[src/rtl/note_frame_sender.sv]
// note_frame_sender: folds a serial stream of per-bin DFT magnitudes into
// BIN_QTY note bins (saturating) and presents each frame on a held bus.
// Ports: clk, rst (async active-low), binAmp_i/bin_v/ready_o (bin input),
//        noteAmplitudes_o/start/data_v (frame handshake), overrun_o (sticky).
module note_frame_sender #(
  parameter int W       = 6,
  parameter int D       = 10,
  parameter int BIN_QTY = 12,
  parameter int OCTAVES = 5
) (
  input  logic                            clk,
  input  logic                            rst,
  input  logic [W+D-1:0]                  binAmp_i,
  input  logic                            bin_v,
  output logic                            ready_o,
  output logic [BIN_QTY-1:0][W+D-1:0]     noteAmplitudes_o,
  output logic                            start,
  input  logic                            data_v,
  output logic                            overrun_o
);
  localparam int AW = W + D;
  localparam int NW = (BIN_QTY > 1) ? $clog2(BIN_QTY) : 1;
  localparam int OW = (OCTAVES > 1) ? $clog2(OCTAVES) : 1;

  typedef enum logic [1:0] {
    IDLE = 2'd0,
    BUSY = 2'd1,
    GAP  = 2'd2
  } state_t;

  state_t          state;
  logic [AW-1:0]   shadow [BIN_QTY];
  logic [NW-1:0]   note;
  logic [OW-1:0]   oct;
  logic            pend;

  logic            accept;
  logic            last_note;
  logic            last_oct;
  logic [AW:0]     sum;
  logic [AW-1:0]   sat;

  assign ready_o   = ~pend;
  assign accept    = bin_v & ready_o;
  assign last_note = (note == NW'(BIN_QTY - 1));
  assign last_oct  = (oct == OW'(OCTAVES - 1));

  // One extra bit catches the carry; any carry clamps to full scale.
  always_comb begin
    sum = {1'b0, shadow[note]} + {1'b0, binAmp_i};
    sat = sum[AW] ? '1 : sum[AW-1:0];
  end

  always_ff @(posedge clk or negedge rst) begin
    if (!rst) begin
      state            <= IDLE;
      start            <= 1'b0;
      noteAmplitudes_o <= '0;
      note             <= '0;
      oct              <= '0;
      pend             <= 1'b0;
      overrun_o        <= 1'b0;
      for (int i = 0; i < BIN_QTY; i++) begin
        shadow[i] <= '0;
      end
    end else begin
      // Output side: transfer only when a frame is pending, so it
      // never collides with a bin accept (which needs pend=0).
      unique case (state)
        IDLE: begin
          if (pend) begin
            for (int i = 0; i < BIN_QTY; i++) begin
              noteAmplitudes_o[i] <= shadow[i];
            end
            pend  <= 1'b0;
            start <= 1'b1;
            state <= BUSY;
          end
        end
        BUSY: begin
          if (data_v) begin
            start <= 1'b0;
            state <= GAP;
          end
        end
        GAP: begin
          state <= IDLE;
        end
        default: begin
          start <= 1'b0;
          state <= IDLE;
        end
      endcase

      // Input side.
      if (bin_v && !ready_o) begin
        overrun_o <= 1'b1;
      end
      if (accept) begin
        shadow[note] <= (oct == '0) ? binAmp_i : sat;
        if (last_note) begin
          note <= '0;
          if (last_oct) begin
            oct  <= '0;
            pend <= 1'b1;
          end else begin
            oct <= oct + OW'(1);
          end
        end else begin
          note <= note + NW'(1);
        end
      end
    end
  end
endmodule

[config.mk]
export PLATFORM = asap7
export DESIGN_NAME = note_frame_sender
export DESIGN_NICKNAME = d
export VERILOG_FILES = /design/src/rtl/note_frame_sender.sv
export SDC_FILE = /design/constraint.sdc
export NUM_CORES = 1
export LEC_CHECK = 0
export BUFFER_PORTS_ARGS = -buffer_cell BUFx2_ASAP7_75t_R
export CAP_MARGIN = 10
export CORE_MARGIN = 1
export CORE_UTILIZATION = 55
export CORNER = TC
export DETAILED_ROUTE_END_ITERATION = 8
export GPL_ROUTABILITY_DRIVEN = 1
export PLACE_DENSITY = 0.76
export SYNTH_ARGS = -nofsm -noshare
export SYNTH_HDL_FRONTEND = slang
export SYNTH_SLANG_ARGS = --single-unit
export TNS_END_PERCENT = 20
[constraint.sdc]
# times in ps, capacitances in fF
create_clock -name clk -period 1621 [get_ports clk]
set_input_delay 81.05 -clock clk [delete_from_list [all_inputs] [get_ports clk]]
set_output_delay 81.05 -clock clk [all_outputs]
set_load 0.5 [all_outputs]
==> summary.md, run 1 <==
| Metric | Value |
|---|---|
| Clk_skew | `15.99 ps` |
| VDD IR-drop max | `2700 uV` |
| Iter 0 DRT Violations | `639` |
| CTS Buf Count | `23` |
| Logic pwr share | `55.7%` |
| Worst slew pin tran | `277.8 ps` |
| Antenna diodes | `0` |
| Cell at the root of the clock tree | `BUFx8` |
| Clk pin slew, worst setup/hold paths | `18 ps` |
| Final hold viol count | `0` |
| Number of max-cap violations | `0` |
| Avg WL per Cell | `2.582 um` |
| DRT Wirelength | `7.154 mm` |
| CP required | `1705 ps` |
| Endpoint class of the critical path | `flip-flop` |
| Total track usage | `13.13%` |
| R2r worst-path depth | `15` |
| Sw Ratio | `43.23%` |
| Slowest CP cell | `DFFASRHQNx1` |
| Starting Density | `55.88%` |
| Nets | `2,606` |
| Static Leak | `233.4 nW` |
| I/O Buffers | `214` |
| Placed inst area | `324.8 um^2` |
| Fill cells | `2,770` |
| CP startpoint kind | `flip-flop` |
| Skew-Pair Late Insertion Delay | `102 ps` |
| Reg2reg end | `shadow[126]` |
| Fin util | `63.00%` |
| R2R Setup Slk | `811 ps` |
| Post-route cell area | `334.9 um^2` |
| DR pass1 iterations | `4` |
| Seq pwr share | `32.0%` |
| Mapped Cells | `2,069` |
| Avg Vias per Cell | `7.565` |
| ANT nets after route | `0` |
| Placer Congestion | `0.6324` |
| Die Height | `25.24 um` |
| CTS tree | `built` |
| Yosys cell types | `47` |
| Yosys reg bits | `396` |
| Synth-to-layout area growth | `12.74%` |
| Fmax | `1235 MHz` |
| RSZ-0062 raised after global routing | `no` |
| Total die area | `637.1 um^2` |
| Net switching power | `0.0007512 W` |
| Buf/Inv on CP | `2` |
| Period Utilization, post-route | `49.95%` |
| Largest net degree at the start of global routing | `141` |
| Cell total after placement | `2,726` |
| FF-to-FF Start | `note[3]` |
| Synthesized area per cell | `0.1436 um^2` |
| Post-detail-place hpwl | `5.107 mm` |
| Vias post-DR | `20,960` |
| Core area | `531.7 um^2` |
| P per Cell Area | `5189 nW/um^2` |
| Die span in x | `25.24 um` |
| Clk pwr share | `12.3%` |
| FP Rows | `85` |
| CP top delay family | `compound AO/OA/AOI/OAI gates` |
| GRT overflow | `0` |
| Syn. warnings | `1` |
| Seq/Total Area, Yosys | `50.53%` |
| Worst path cell trace | `INVx1 -> AND2x2 -> AO32x1 -> AND2x2 -> FAx1 -> INVx1 -> OA211x2 -> OR4x1 -> MAJx2 -> AO22x2 -> AO211x2 -> NAND2x2 -> AO33x2 -> AOI22x1 -> AO21x2` |
| Max Slew Vio Count | `0` |
| Max incr delay on CP | `150 ps` |
| Synthesized cell area | `297.1 um^2` |
| Global-route wire length before repair | `10.59 mm` |
| Status | `completed` |
| Arr. time, crit path | `894 ps` |
| CP Class | `flip-flop to flip-flop` |
| I/O pin total | `215` |
| Vias in the first global route | `18,030` |
| Share of cells above drive strength 1 | `30.03%` |
| H-tree depth | `1` |
| Final cell count without fillers | `2,771` |
| Sum Neg Setup Slack | `0 ps` |
| DRC Markers | `0` |
| # clock sinks | `396` |
| Int Power | `0.0009864 W` |
| Post-CTS setup buffer count | `0` |
| Setup Viol. Count Final | `0` |
| Worst-case clock buffer depth | `3` |
| Minimum clock period | `809.7 ps` |
| Headroom to the max-slew limit | `13.18%` |
| Min-delay worst type | `input pin to async pin` |
| CP Max Fanout | `30` |
==> timing repair <==
item | CTS | global route
endpoints found under the hold margin | 1 | 10
hold buffers | 1 | 1
resized for setup | 0 | 0
endpoints found under the setup margin | 0 | 0
==> sequential cells by signal, indices dropped and copies added (netlist names) <==
name              count
overrun_o             1
start                 1
noteAmplitudes_o    192
note                  4
oct                   3
pend                  1
state                 2
shadow              192
==> placed cells by master, fill, tap and decap left out, types with 4 or more instances in the layout <==
cell type	synthesis	final
OA22x2	9	9
NOR2x1	125	125
AO32x1	6	6
OA211x2	84	84
AO33x2	9	9
AO21x2	21	21
INVx3	1	4
AO221x1	4	4
OAI21x1	12	12
DFFASRHQNx1	396	396
INVx4	0	5
BUFx8	0	7
AND2x2	93	93
OA21x2	226	226
NAND2x1	322	322
INVx1	282	282
MAJx2	6	6
AND4x1	5	5
AND3x1	19	19
BUFx10	0	4
TIEHIx1	1	396
AO22x1	4	4
AO21x1	199	199
AOI21x1	6	6
BUFx16f	0	20
OR3x1	27	27
AOI22x1	6	6
XOR2x2	10	10
AO211x2	4	4
XNOR2x2	15	15
BUFx2	104	218
BUFx3	12	11
OR2x2	18	18
AO31x2	5	5
==> per-stage QoR <==
| stage | power (W) | hold WS (ps) | worst slack (ps) |
|---|---|---|---|
| after global placement | 0.001500 | 67.85 | 852.9 |
| after global routing | 0.001783 | 3.386 | 797.1 |
| after floorplan | 0.001330 | 59.89 | 978.4 |
| after detailed placement | 0.001514 | 67.79 | 837.6 |
| after CTS | 0.001725 | 10.70 | 830.8 |
| final | 0.001738 | 3.473 | 811.3 |
==> cell usage after synthesis, drive strengths merged <==
| cell type | count | area share [%] |
|---|---|---|
| AND2 | 95 | 2.8 |
| AND3 | 19 | 0.56 |
| AND4 | 5 | 0.17 |
| AND5 | 2 | 0.14 |
| AO21 | 220 | 6.6 |
| AO211 | 4 | 0.31 |
| AO22 | 5 | 0.23 |
| AO221 | 4 | 0.20 |
| AO31 | 5 | 0.39 |
| AO32 | 6 | 0.24 |
| AO33 | 9 | 0.44 |
| AOI21 | 6 | 0.24 |
| AOI211 | 2 | 0.12 |
| AOI22 | 6 | 0.29 |
| BUF | 136 | 3.9 |
| DFFASRHQN | 396 | 51 |
| FA | 1 | 0.069 |
| INV | 284 | 4.2 |
| MAJ | 6 | 0.27 |
| NAND2 | 323 | 9.5 |
| NAND3 | 1 | 0.054 |
| NOR2 | 125 | 3.7 |
| NOR3 | 2 | 0.11 |
| OA21 | 226 | 7.8 |
| OA211 | 84 | 3.3 |
| OA22 | 9 | 0.44 |
| OA31 | 1 | 0.074 |
| OAI21 | 12 | 0.47 |
| OR2 | 18 | 0.53 |
| OR3 | 27 | 0.80 |
| OR4 | 2 | 0.069 |
| OR5 | 1 | 0.039 |
| TIEHI | 1 | 0.015 |
| XNOR2 | 16 | 0.87 |
| XOR2 | 10 | 0.54 |
==> cell families after synthesis <==
| group | count (synthesis) | synth area share (%) |
|---|---|---|
| AOI/OAI and AO/OA | 599 | 21.08 |
| xor gates and xnor gates | 26 | 1.408 |
| adders and majority gates | 7 | 0.3337 |
| buffers and inverters | 420 | 8.122 |
| DFF | 396 | 50.53 |
| other | 1 | 0.01472 |
| and+or+nand+nor | 620 | 18.51 |
==> power by group through the flow <==
stage	Clock, W	Combinational, W	Sequential (W)
floorplan	0	0.000800	0.000530
global placement	0	0.000942	0.000559
detailed placement	0	0.000953	0.000561
CTS	0.000213	0.000957	0.000555
global route	0.000222	0.00100	0.000562
finish	0.000213	0.000968	0.000556
==> how the worst max path moves through the flow <==
stage | from | to | slack (ps) | cells after the start
final | note[3] | shadow[126] | 811 | 15
after global routing | note[3] | shadow[126] | 797 | 15
after CTS | note[3] | shadow[126] | 831 | 15
after detailed placement | note[3] | shadow[110] | 838 | 15
after global placement | note[3] | shadow[110] | 853 | 15
after floorplan | note[1] | shadow[144] | 978 | 21
==> metal layers <==
layer  global-route usage [%]  vias up  routed length [um]
M1                          -     7272                   -
M7                          0        -                   0
M4                      3.801      189                1017
M5                      2.307       10                 205
M3                      26.20     1810                3474
M6                          0        2                   7
M2                      32.34    11680                2450
==> final cells by class <==
class	instances	area (um^2)	area share, %
inverter	284	12.47	3.722
tie	396	17.32	5.171
timing repair buffer	232	18.18	5.428
tap	170	4.957	1.480
sequential	396	150.1	44.82
clock buffer	32	8.296	2.477
clock inverter	9	0.8019	0.2394
multi-input combinational	1252	122.8	36.66
Power figures use the tool's default switching activity.
==> run 2: changes to the inputs <==
--- a/config.mk
+++ b/config.mk
@@ -8,11 +8,11 @@
 export BUFFER_PORTS_ARGS = -buffer_cell BUFx2_ASAP7_75t_R
 export CAP_MARGIN = 10
 export CORE_MARGIN = 1
-export CORE_UTILIZATION = 55
+export CORE_UTILIZATION = 54
 export CORNER = TC
 export DETAILED_ROUTE_END_ITERATION = 8
 export GPL_ROUTABILITY_DRIVEN = 1
-export PLACE_DENSITY = 0.76
+export PLACE_DENSITY = 0.78
 export SYNTH_ARGS = -nofsm -noshare
 export SYNTH_HDL_FRONTEND = slang
 export SYNTH_SLANG_ARGS = --single-unit
==> constraint.sdc (replaced) <==
# times in ps, capacitances in fF
create_clock -name clk -period 680 [get_ports clk]
set_input_delay 34 -clock clk [delete_from_list [all_inputs] [get_ports clk]]
set_output_delay 34 -clock clk [all_outputs]
set_load 0.5 [all_outputs]
==> summary.md, run 2 (synthesis results as in run 1) <==
| Metric | Value |
|---|---|
| Status | `complete, but fails checks` |
| Failing checks | `hold timing` |
| Top flop regs | `noteAmplitudes_o: 192 flops, shadow: 192 flops, note: 4 flops` |
| Vias post-DR | `21,060 (+0.47%)` |
| Total track usage | `13.16% (+0.026 points)` |
| Placer Congestion | `0.6618 (+4.6%)` |
| Clk pwr share | `12.3% (about the same)` |
| Sw Ratio | `43.24% (about the same)` |
| Vias in the first global route | `18,380 (+2.0%)` |
| Nets | `2,627 (+0.81%)` |
| Die Height | `25.46 um (+0.85%)` |
| Post-route cell area | `336.6 um^2 (+0.49%)` |
| R2R Setup Slk | `14 ps (-797 ps)` |
| Static Leak | `236.1 nW (+1.2%)` |
| Worst slew pin tran | `272.9 ps (-4.942 ps)` |
| CP startpoint kind | `flip-flop` |
| Post-CTS setup buffer count | `0 (unchanged)` |
| Headroom to the max-slew limit | `14.72% (+1.5 points)` |
| Minimum clock period | `666.0 ps (-143.7 ps)` |
| Die span in x | `25.46 um (+0.85%)` |
| DR WL M4 | `1.081 mm (+6.3%)` |
| Core area | `542.9 um^2 (+2.1%)` |
| Placed inst area | `326.8 um^2 (+0.59%)` |
| Routed wl M3 | `3.489 mm (+0.43%)` |
| Setup Viol. Count Final | `0 (unchanged)` |
| Synth-to-layout area growth | `13.29%` |
| CTS Buf Count | `22 (-4.3%)` |
| Worst-case clock buffer depth | `3 (unchanged)` |
| # clock sinks | `396 (unchanged)` |
| Period Utilization, post-route | `97.94% (+48 points)` |
| Arr. time, crit path | `749 ps (-145 ps)` |
| Clk_skew | `12.48 ps (-3.514 ps)` |
| Avg WL per Cell | `2.602 um (+0.78%)` |
| Largest net degree at the start of global routing | `125 (-11%)` |
| CP required | `763 ps (-942 ps)` |
| GRT overflow | `0 (unchanged)` |
| Post-detail-place hpwl | `5.236 mm (+2.5%)` |
| Number of max-cap violations | `0 (unchanged)` |
| I/O Buffers | `214 (unchanged)` |
| H-tree depth | `1 (unchanged)` |
| ANT nets after route | `0 (unchanged)` |
| Iter 0 DRT Violations | `645 (+0.94%)` |
| Skew-Pair Late Insertion Delay | `97 ps (-4 ps)` |
| Int Power | `0.002369 W (+140%)` |
| Avg Vias per Cell | `7.546 (-0.25%)` |
| FP Rows | `86 (+1.2%)` |
| Wire length on M2 | `2.442 mm (-0.33%)` |
| Sum Neg Setup Slack | `0 ps (unchanged)` |
| Starting Density | `54.72% (-1.2 points)` |
| DRT Wirelength | `7.262 mm (+1.5%)` |
| Endpoint class of the critical path | `flip-flop` |
| Antenna diodes | `0 (unchanged)` |
| CP Class | `flip-flop to flip-flop` |
| VDD IR-drop max | `7890 uV (+190%)` |
| Seq pwr share | `31.7% (-0.3 points)` |
| DR pass1 iterations | `4 (unchanged)` |
| Total die area | `648.0 um^2 (+1.7%)` |
| Max Slew Vio Count | `0 (unchanged)` |
| CTS tree | `built` |
| Clk pin slew, worst setup/hold paths | `18 ps (about the same)` |
| RSZ-0062 raised after global routing | `no` |
| Final hold viol count | `1 (+1)` |
| P per Cell Area | `12,400 nW/um^2 (+140%)` |
| I/O pin total | `215 (unchanged)` |
| Share of cells above drive strength 1 | `30.51% (+0.48 points)` |
| Net switching power | `0.001805 W (+140%)` |
| Commonest cells after routing, fill and taps aside | `396 x DFFASRHQNx1, 396 x TIEHIx1, 322 x NAND2x1, 282 x INVx1, 226 x OA21x2` |
| DRC Markers | `0 (unchanged)` |
| Cell at the root of the clock tree | `BUFx8` |
| Fin util | `62.00% (-1.0 points)` |
| Hold WS | `-2.624 ps (-6.098 ps)` |
| Logic pwr share | `56.0% (+0.3 points)` |
| CP Max Fanout | `58 (+93%)` |
| Fmax | `1502 MHz (+22%)` |
| Min-delay worst type | `input pin to async pin` |
| Global-route wire length before repair | `10.69 mm (+0.92%)` |
-- run 2: cell count changes in the layout (fill, tap and decap cells not counted), sizes merged --
cell,before,now
BUF,264,286
INV,293,289
-- run 2: path summary, 6_finish.rpt --
| path | startpoint | to | depth (start not counted) |
|---|---|---|---|
| setup reg to reg | note[1] | shadow[142] | 17 |
| hold reg to reg | shadow[159] | noteAmplitudes_o[47] | 2 |
| hold / removal | rst | noteAmplitudes_o[77] | 3 |
| setup / recovery | note[1] | shadow[142] | 17 |
| max in group asynchronous | rst | noteAmplitudes_o[179] | 3 |
| min in group clk | data_v | state[0] | 5 |
-- run 2: area by class of cell --
cell class	count	area (um^2)
clock inverters	5	0.4666
inverters	284	12.47
fillers	2791	206.3
flip-flops and latches	396	150.1
tie cells	396	17.32
multi-input cells	1252	122.8
well taps	172	5.016
repair buffers	254	19.74
clock buffers	32	8.661
-- run 2: timing repair --
item,in CTS,in global routing
endpoints found under the setup margin,0,10
endpoints found under the hold margin,104,1
hold buffers,7,1
-- run 2: power by group through the flow --
| stage | clock (W) | combinational (W) | sequential [W] |
|---|---|---|---|
| floorplan | 0 | 0.00191 | 0.00126 |
| global placement | 0 | 0.00227 | 0.00133 |
| detailed placement | 0 | 0.00230 | 0.00133 |
| CTS | 0.000512 | 0.00231 | 0.00132 |
| global route | 0.000532 | 0.00241 | 0.00133 |
| finish | 0.000513 | 0.00234 | 0.00132 |
-- run 2: worst max-delay path: stages, from the launching register on --
cell and delay, ps:
DFFASRHQNx1 59, BUFx10 36, NAND2x1 15, OA211x2 37
OR3x1 29, AO32x1 38, AND2x2 28, FAx1 23
INVx1 24, OA211x2 43, OR4x1 38, MAJx2 32
AO22x2 35, AO211x2 33, NAND2x2 27, AO33x2 40
AOI22x1 45, AO21x2 45
-- run 2: per-stage QoR --
step	setup slack [ps]	hold slack, ps	std cells	power [W]
after floorplan	37.43	12.84	2464	0.003170
after global placement	38.61	55.85	2746	0.003599
after detailed placement	31.11	57.36	2746	0.003631
after CTS	24.39	0.6111	2790	0.004139
after global routing	3.784	2.022	2791	0.004278
final	14.03	-2.624	2791	0.004175
-- run 2: layer usage --
layer	vias to the layer above	global-route usage [%]
M1	7311	-
M2	11660	31.74
M3	1856	25.94
M4	228	4.628
M5	2	2.626
M6	0	0
M7	-	0
==> run 3: changes to the inputs <==
==> constraint.sdc (replaced) <==
# times in ps, capacitances in fF
create_clock -name clk -period 680 [get_ports clk]
set_input_delay 136 -clock clk [delete_from_list [all_inputs] [get_ports clk]]
set_output_delay 136 -clock clk [all_outputs]
set_load 0.5 [all_outputs]
==> summary.md, run 3 (synthesis results as in run 1) <==
| Metric | Value |
|---|---|
| CP startpoint kind | `flip-flop` |
| Synth-to-layout area growth | `12.90%` |
| Vias post-DR | `20,900 (-0.74%)` |
| H-tree depth | `1 (unchanged)` |
| Slowest CP cell | `DFFASRHQNx1` |
| # hold bufs at CTS | `0 (-7)` |
| Commonest cells after routing, fill and taps aside | `396 x DFFASRHQNx1, 396 x TIEHIx1, 322 x NAND2x1, 282 x INVx1, 226 x OA21x2` |
| Post-detail-place hpwl | `5.206 mm (-0.56%)` |
| Largest net degree at the start of global routing | `151 (+21%)` |
| Static Leak | `234.4 nW (-0.71%)` |
| I/O Buffers | `214 (unchanged)` |
| DRT Wirelength | `7.168 mm (-1.3%)` |
| Worst path cell trace | `BUFx3 -> BUFx10 -> OA211x2 -> OR3x1 -> AO31x2 -> XOR2x2 -> AND5x2 -> AO211x2 -> AO211x2 -> NAND2x2 -> AO33x2 -> AOI22x1 -> AO21x2` |
| Seq pwr share | `31.9% (+0.2 points)` |
| Sw Ratio | `43.23% (about the same)` |
| Worst-case clock buffer depth | `3 (unchanged)` |
| Total track usage | `13.02% (-0.14 points)` |
| Placer Congestion | `0.6285 (-5.0%)` |
| Iter 0 DRT Violations | `639 (-0.93%)` |
| Die Height | `25.46 um (unchanged)` |
| Max incr delay on CP | `67 ps (+8 ps)` |
| DR pass1 iterations | `4 (unchanged)` |
| Headroom to the max-slew limit | `-8.569% (-23 points)` |
| DRC Markers | `0 (unchanged)` |
| Cell total after placement | `2,747 (+0.036%)` |
| Sum Neg Setup Slack | `0 ps (unchanged)` |
| Clk pwr share | `11.6% (-0.7 points)` |
| Clk_skew | `10.94 ps (-1.539 ps)` |
| Buf/Inv on CP | `2 (unchanged)` |
| CTS tree | `built` |
| Core area | `542.9 um^2 (unchanged)` |
| Total die area | `648.0 um^2 (unchanged)` |
| I/O pin total | `215 (unchanged)` |
| Fmax | `1484 MHz (-1.2%)` |
| Share of cells above drive strength 1 | `30.32% (-0.19 points)` |
| CP Class | `flip-flop to flip-flop` |
| ANT nets after route | `0 (unchanged)` |
| Logic pwr share | `56.5% (+0.5 points)` |
| Antenna diodes | `0 (unchanged)` |
| CP top delay family | `compound AO/OA/AOI/OAI gates` |
| Endpoint class of the critical path | `flip-flop` |
| Critical path's most frequent cell | `AO211x2` |
| Int Power | `0.002352 W (-0.73%)` |
| Post-route cell area | `335.4 um^2 (-0.35%)` |
| Top flop regs | `noteAmplitudes_o: 192 flops, shadow: 192 flops, note: 4 flops` |
| Failing checks | `slew limit` |
| Hold WS | `49.79 ps (+52.41 ps)` |
| # clock sinks | `396 (unchanged)` |
| Placed inst area | `327.0 um^2 (about the same)` |
| Cell at the root of the clock tree | `BUFx8` |
| Period Utilization, post-route | `99.09% (+1.2 points)` |
| Vias in the first global route | `18,120 (-1.4%)` |
| Net switching power | `0.001791 W (-0.76%)` |
| Skew-Pair Late Insertion Delay | `94 ps (-3 ps)` |
| Worst slew pin tran | `347.4 ps (+74.54 ps)` |
| Avg Vias per Cell | `7.509 (-0.49%)` |
| Avg WL per Cell | `2.575 um (-1.0%)` |
| Max Slew Vio Count | `40 (+40)` |
| Post-CTS setup buffer count | `0 (unchanged)` |
| Setup Viol. Count Final | `0 (unchanged)` |
| CP required | `750 ps (-13 ps)` |
| Global-route wire length before repair | `10.59 mm (-0.88%)` |
| Nets | `2,619 (-0.30%)` |
| Number of max-cap violations | `0 (unchanged)` |
| CTS Buf Count | `21 (-4.5%)` |
| Die span in x | `25.46 um (unchanged)` |
| P per Cell Area | `12,350 nW/um^2 (-0.39%)` |
| Arr. time, crit path | `744 ps (-6 ps)` |
| Clk pin slew, worst setup/hold paths | `21 ps (+3 ps)` |
| FP Rows | `86 (unchanged)` |
| GRT overflow | `0 (unchanged)` |
| Final cell count without fillers | `2,784 (-0.25%)` |
| RSZ-0062 raised after global routing | `no` |
| Starting Density | `54.72% (unchanged)` |
| VDD IR-drop max | `7710 uV (-2.3%)` |
| Minimum clock period | `673.8 ps (+7.831 ps)` |
| CP Max Fanout | `85 (+47%)` |
| Status | `complete, but fails checks` |
| Power, Total | `0.004144 W (-0.74%)` |
| Min-delay worst type | `input pin to async pin` |
| # resized after CTS | `0` |
| Final hold viol count | `0 (-1)` |
run 3: power groups by stage:
stage / combinational [W] / sequential [W] / clock, W
floorplan: 0.00191 / 0.00126 / 0
global placement: 0.00228 / 0.00133 / 0
detailed placement: 0.00230 / 0.00133 / 0
CTS: 0.00231 / 0.00132 / 0.000484
global route: 0.00242 / 0.00133 / 0.000502
finish: 0.00234 / 0.00132 / 0.000482
run 3: worst register-to-register path, stage by stage, from the launching register on:
cell         delay (ps)
DFFASRHQNx1          67
BUFx3                41
BUFx10               44
OA211x2             115
OR3x1                35
AO31x2               29
XOR2x2               44
AND5x2               44
AO211x2              34
AO211x2              30
NAND2x2              22
AO33x2               47
AOI22x1              60
AO21x2               37
run 3: cell type report:
cell class | instances | area [um^2]
Multi-Input combinational cell | 1252 | 122.8
Sequential cell | 396 | 150.1
Inverter | 284 | 12.47
Timing Repair Buffer | 247 | 19.23
Tap cell | 172 | 5.016
Fill cell | 2745 | 207.5
Clock inverter | 7 | 0.5978
Tie cell | 396 | 17.32
Clock buffer | 30 | 7.859
run 3: worst paths after layout:
check | depth (start not counted) | slack (ps) | start | end
setup reg to reg | 13 | 6 | note[1] | shadow[126]
max in group asynchronous | 2 | 441 | rst | shadow[9]
hold / removal | 1 | 50 | rst | shadow[125]
setup / recovery | 13 | 6 | note[1] | shadow[126]
hold reg to reg | 2 | 65 | shadow[149] | noteAmplitudes_o[37]
min in group clk | 2 | 59 | data_v | state[1]
run 3: metrics by stage:
stage	setup WS (ps)	utilization (%)
after global routing	3.328	61.78
final	6.197	61.78
after detailed placement	32.73	60.22
after CTS	26.97	61.78
after floorplan	37.43	-
after global placement	42.11	60.22
run 3: routing by layer:
layer / global-route usage [%] / vias to the layer above / wire length [um]
M1: - / 7297 / -
M2: 32.51 / 11600 / 2398
M3: 26.06 / 1816 / 3524
M4: 3.520 / 185 / 1078
M5: 1.953 / 2 / 165
M6: 0 / 0 / 0
M7: 0 / - / 0
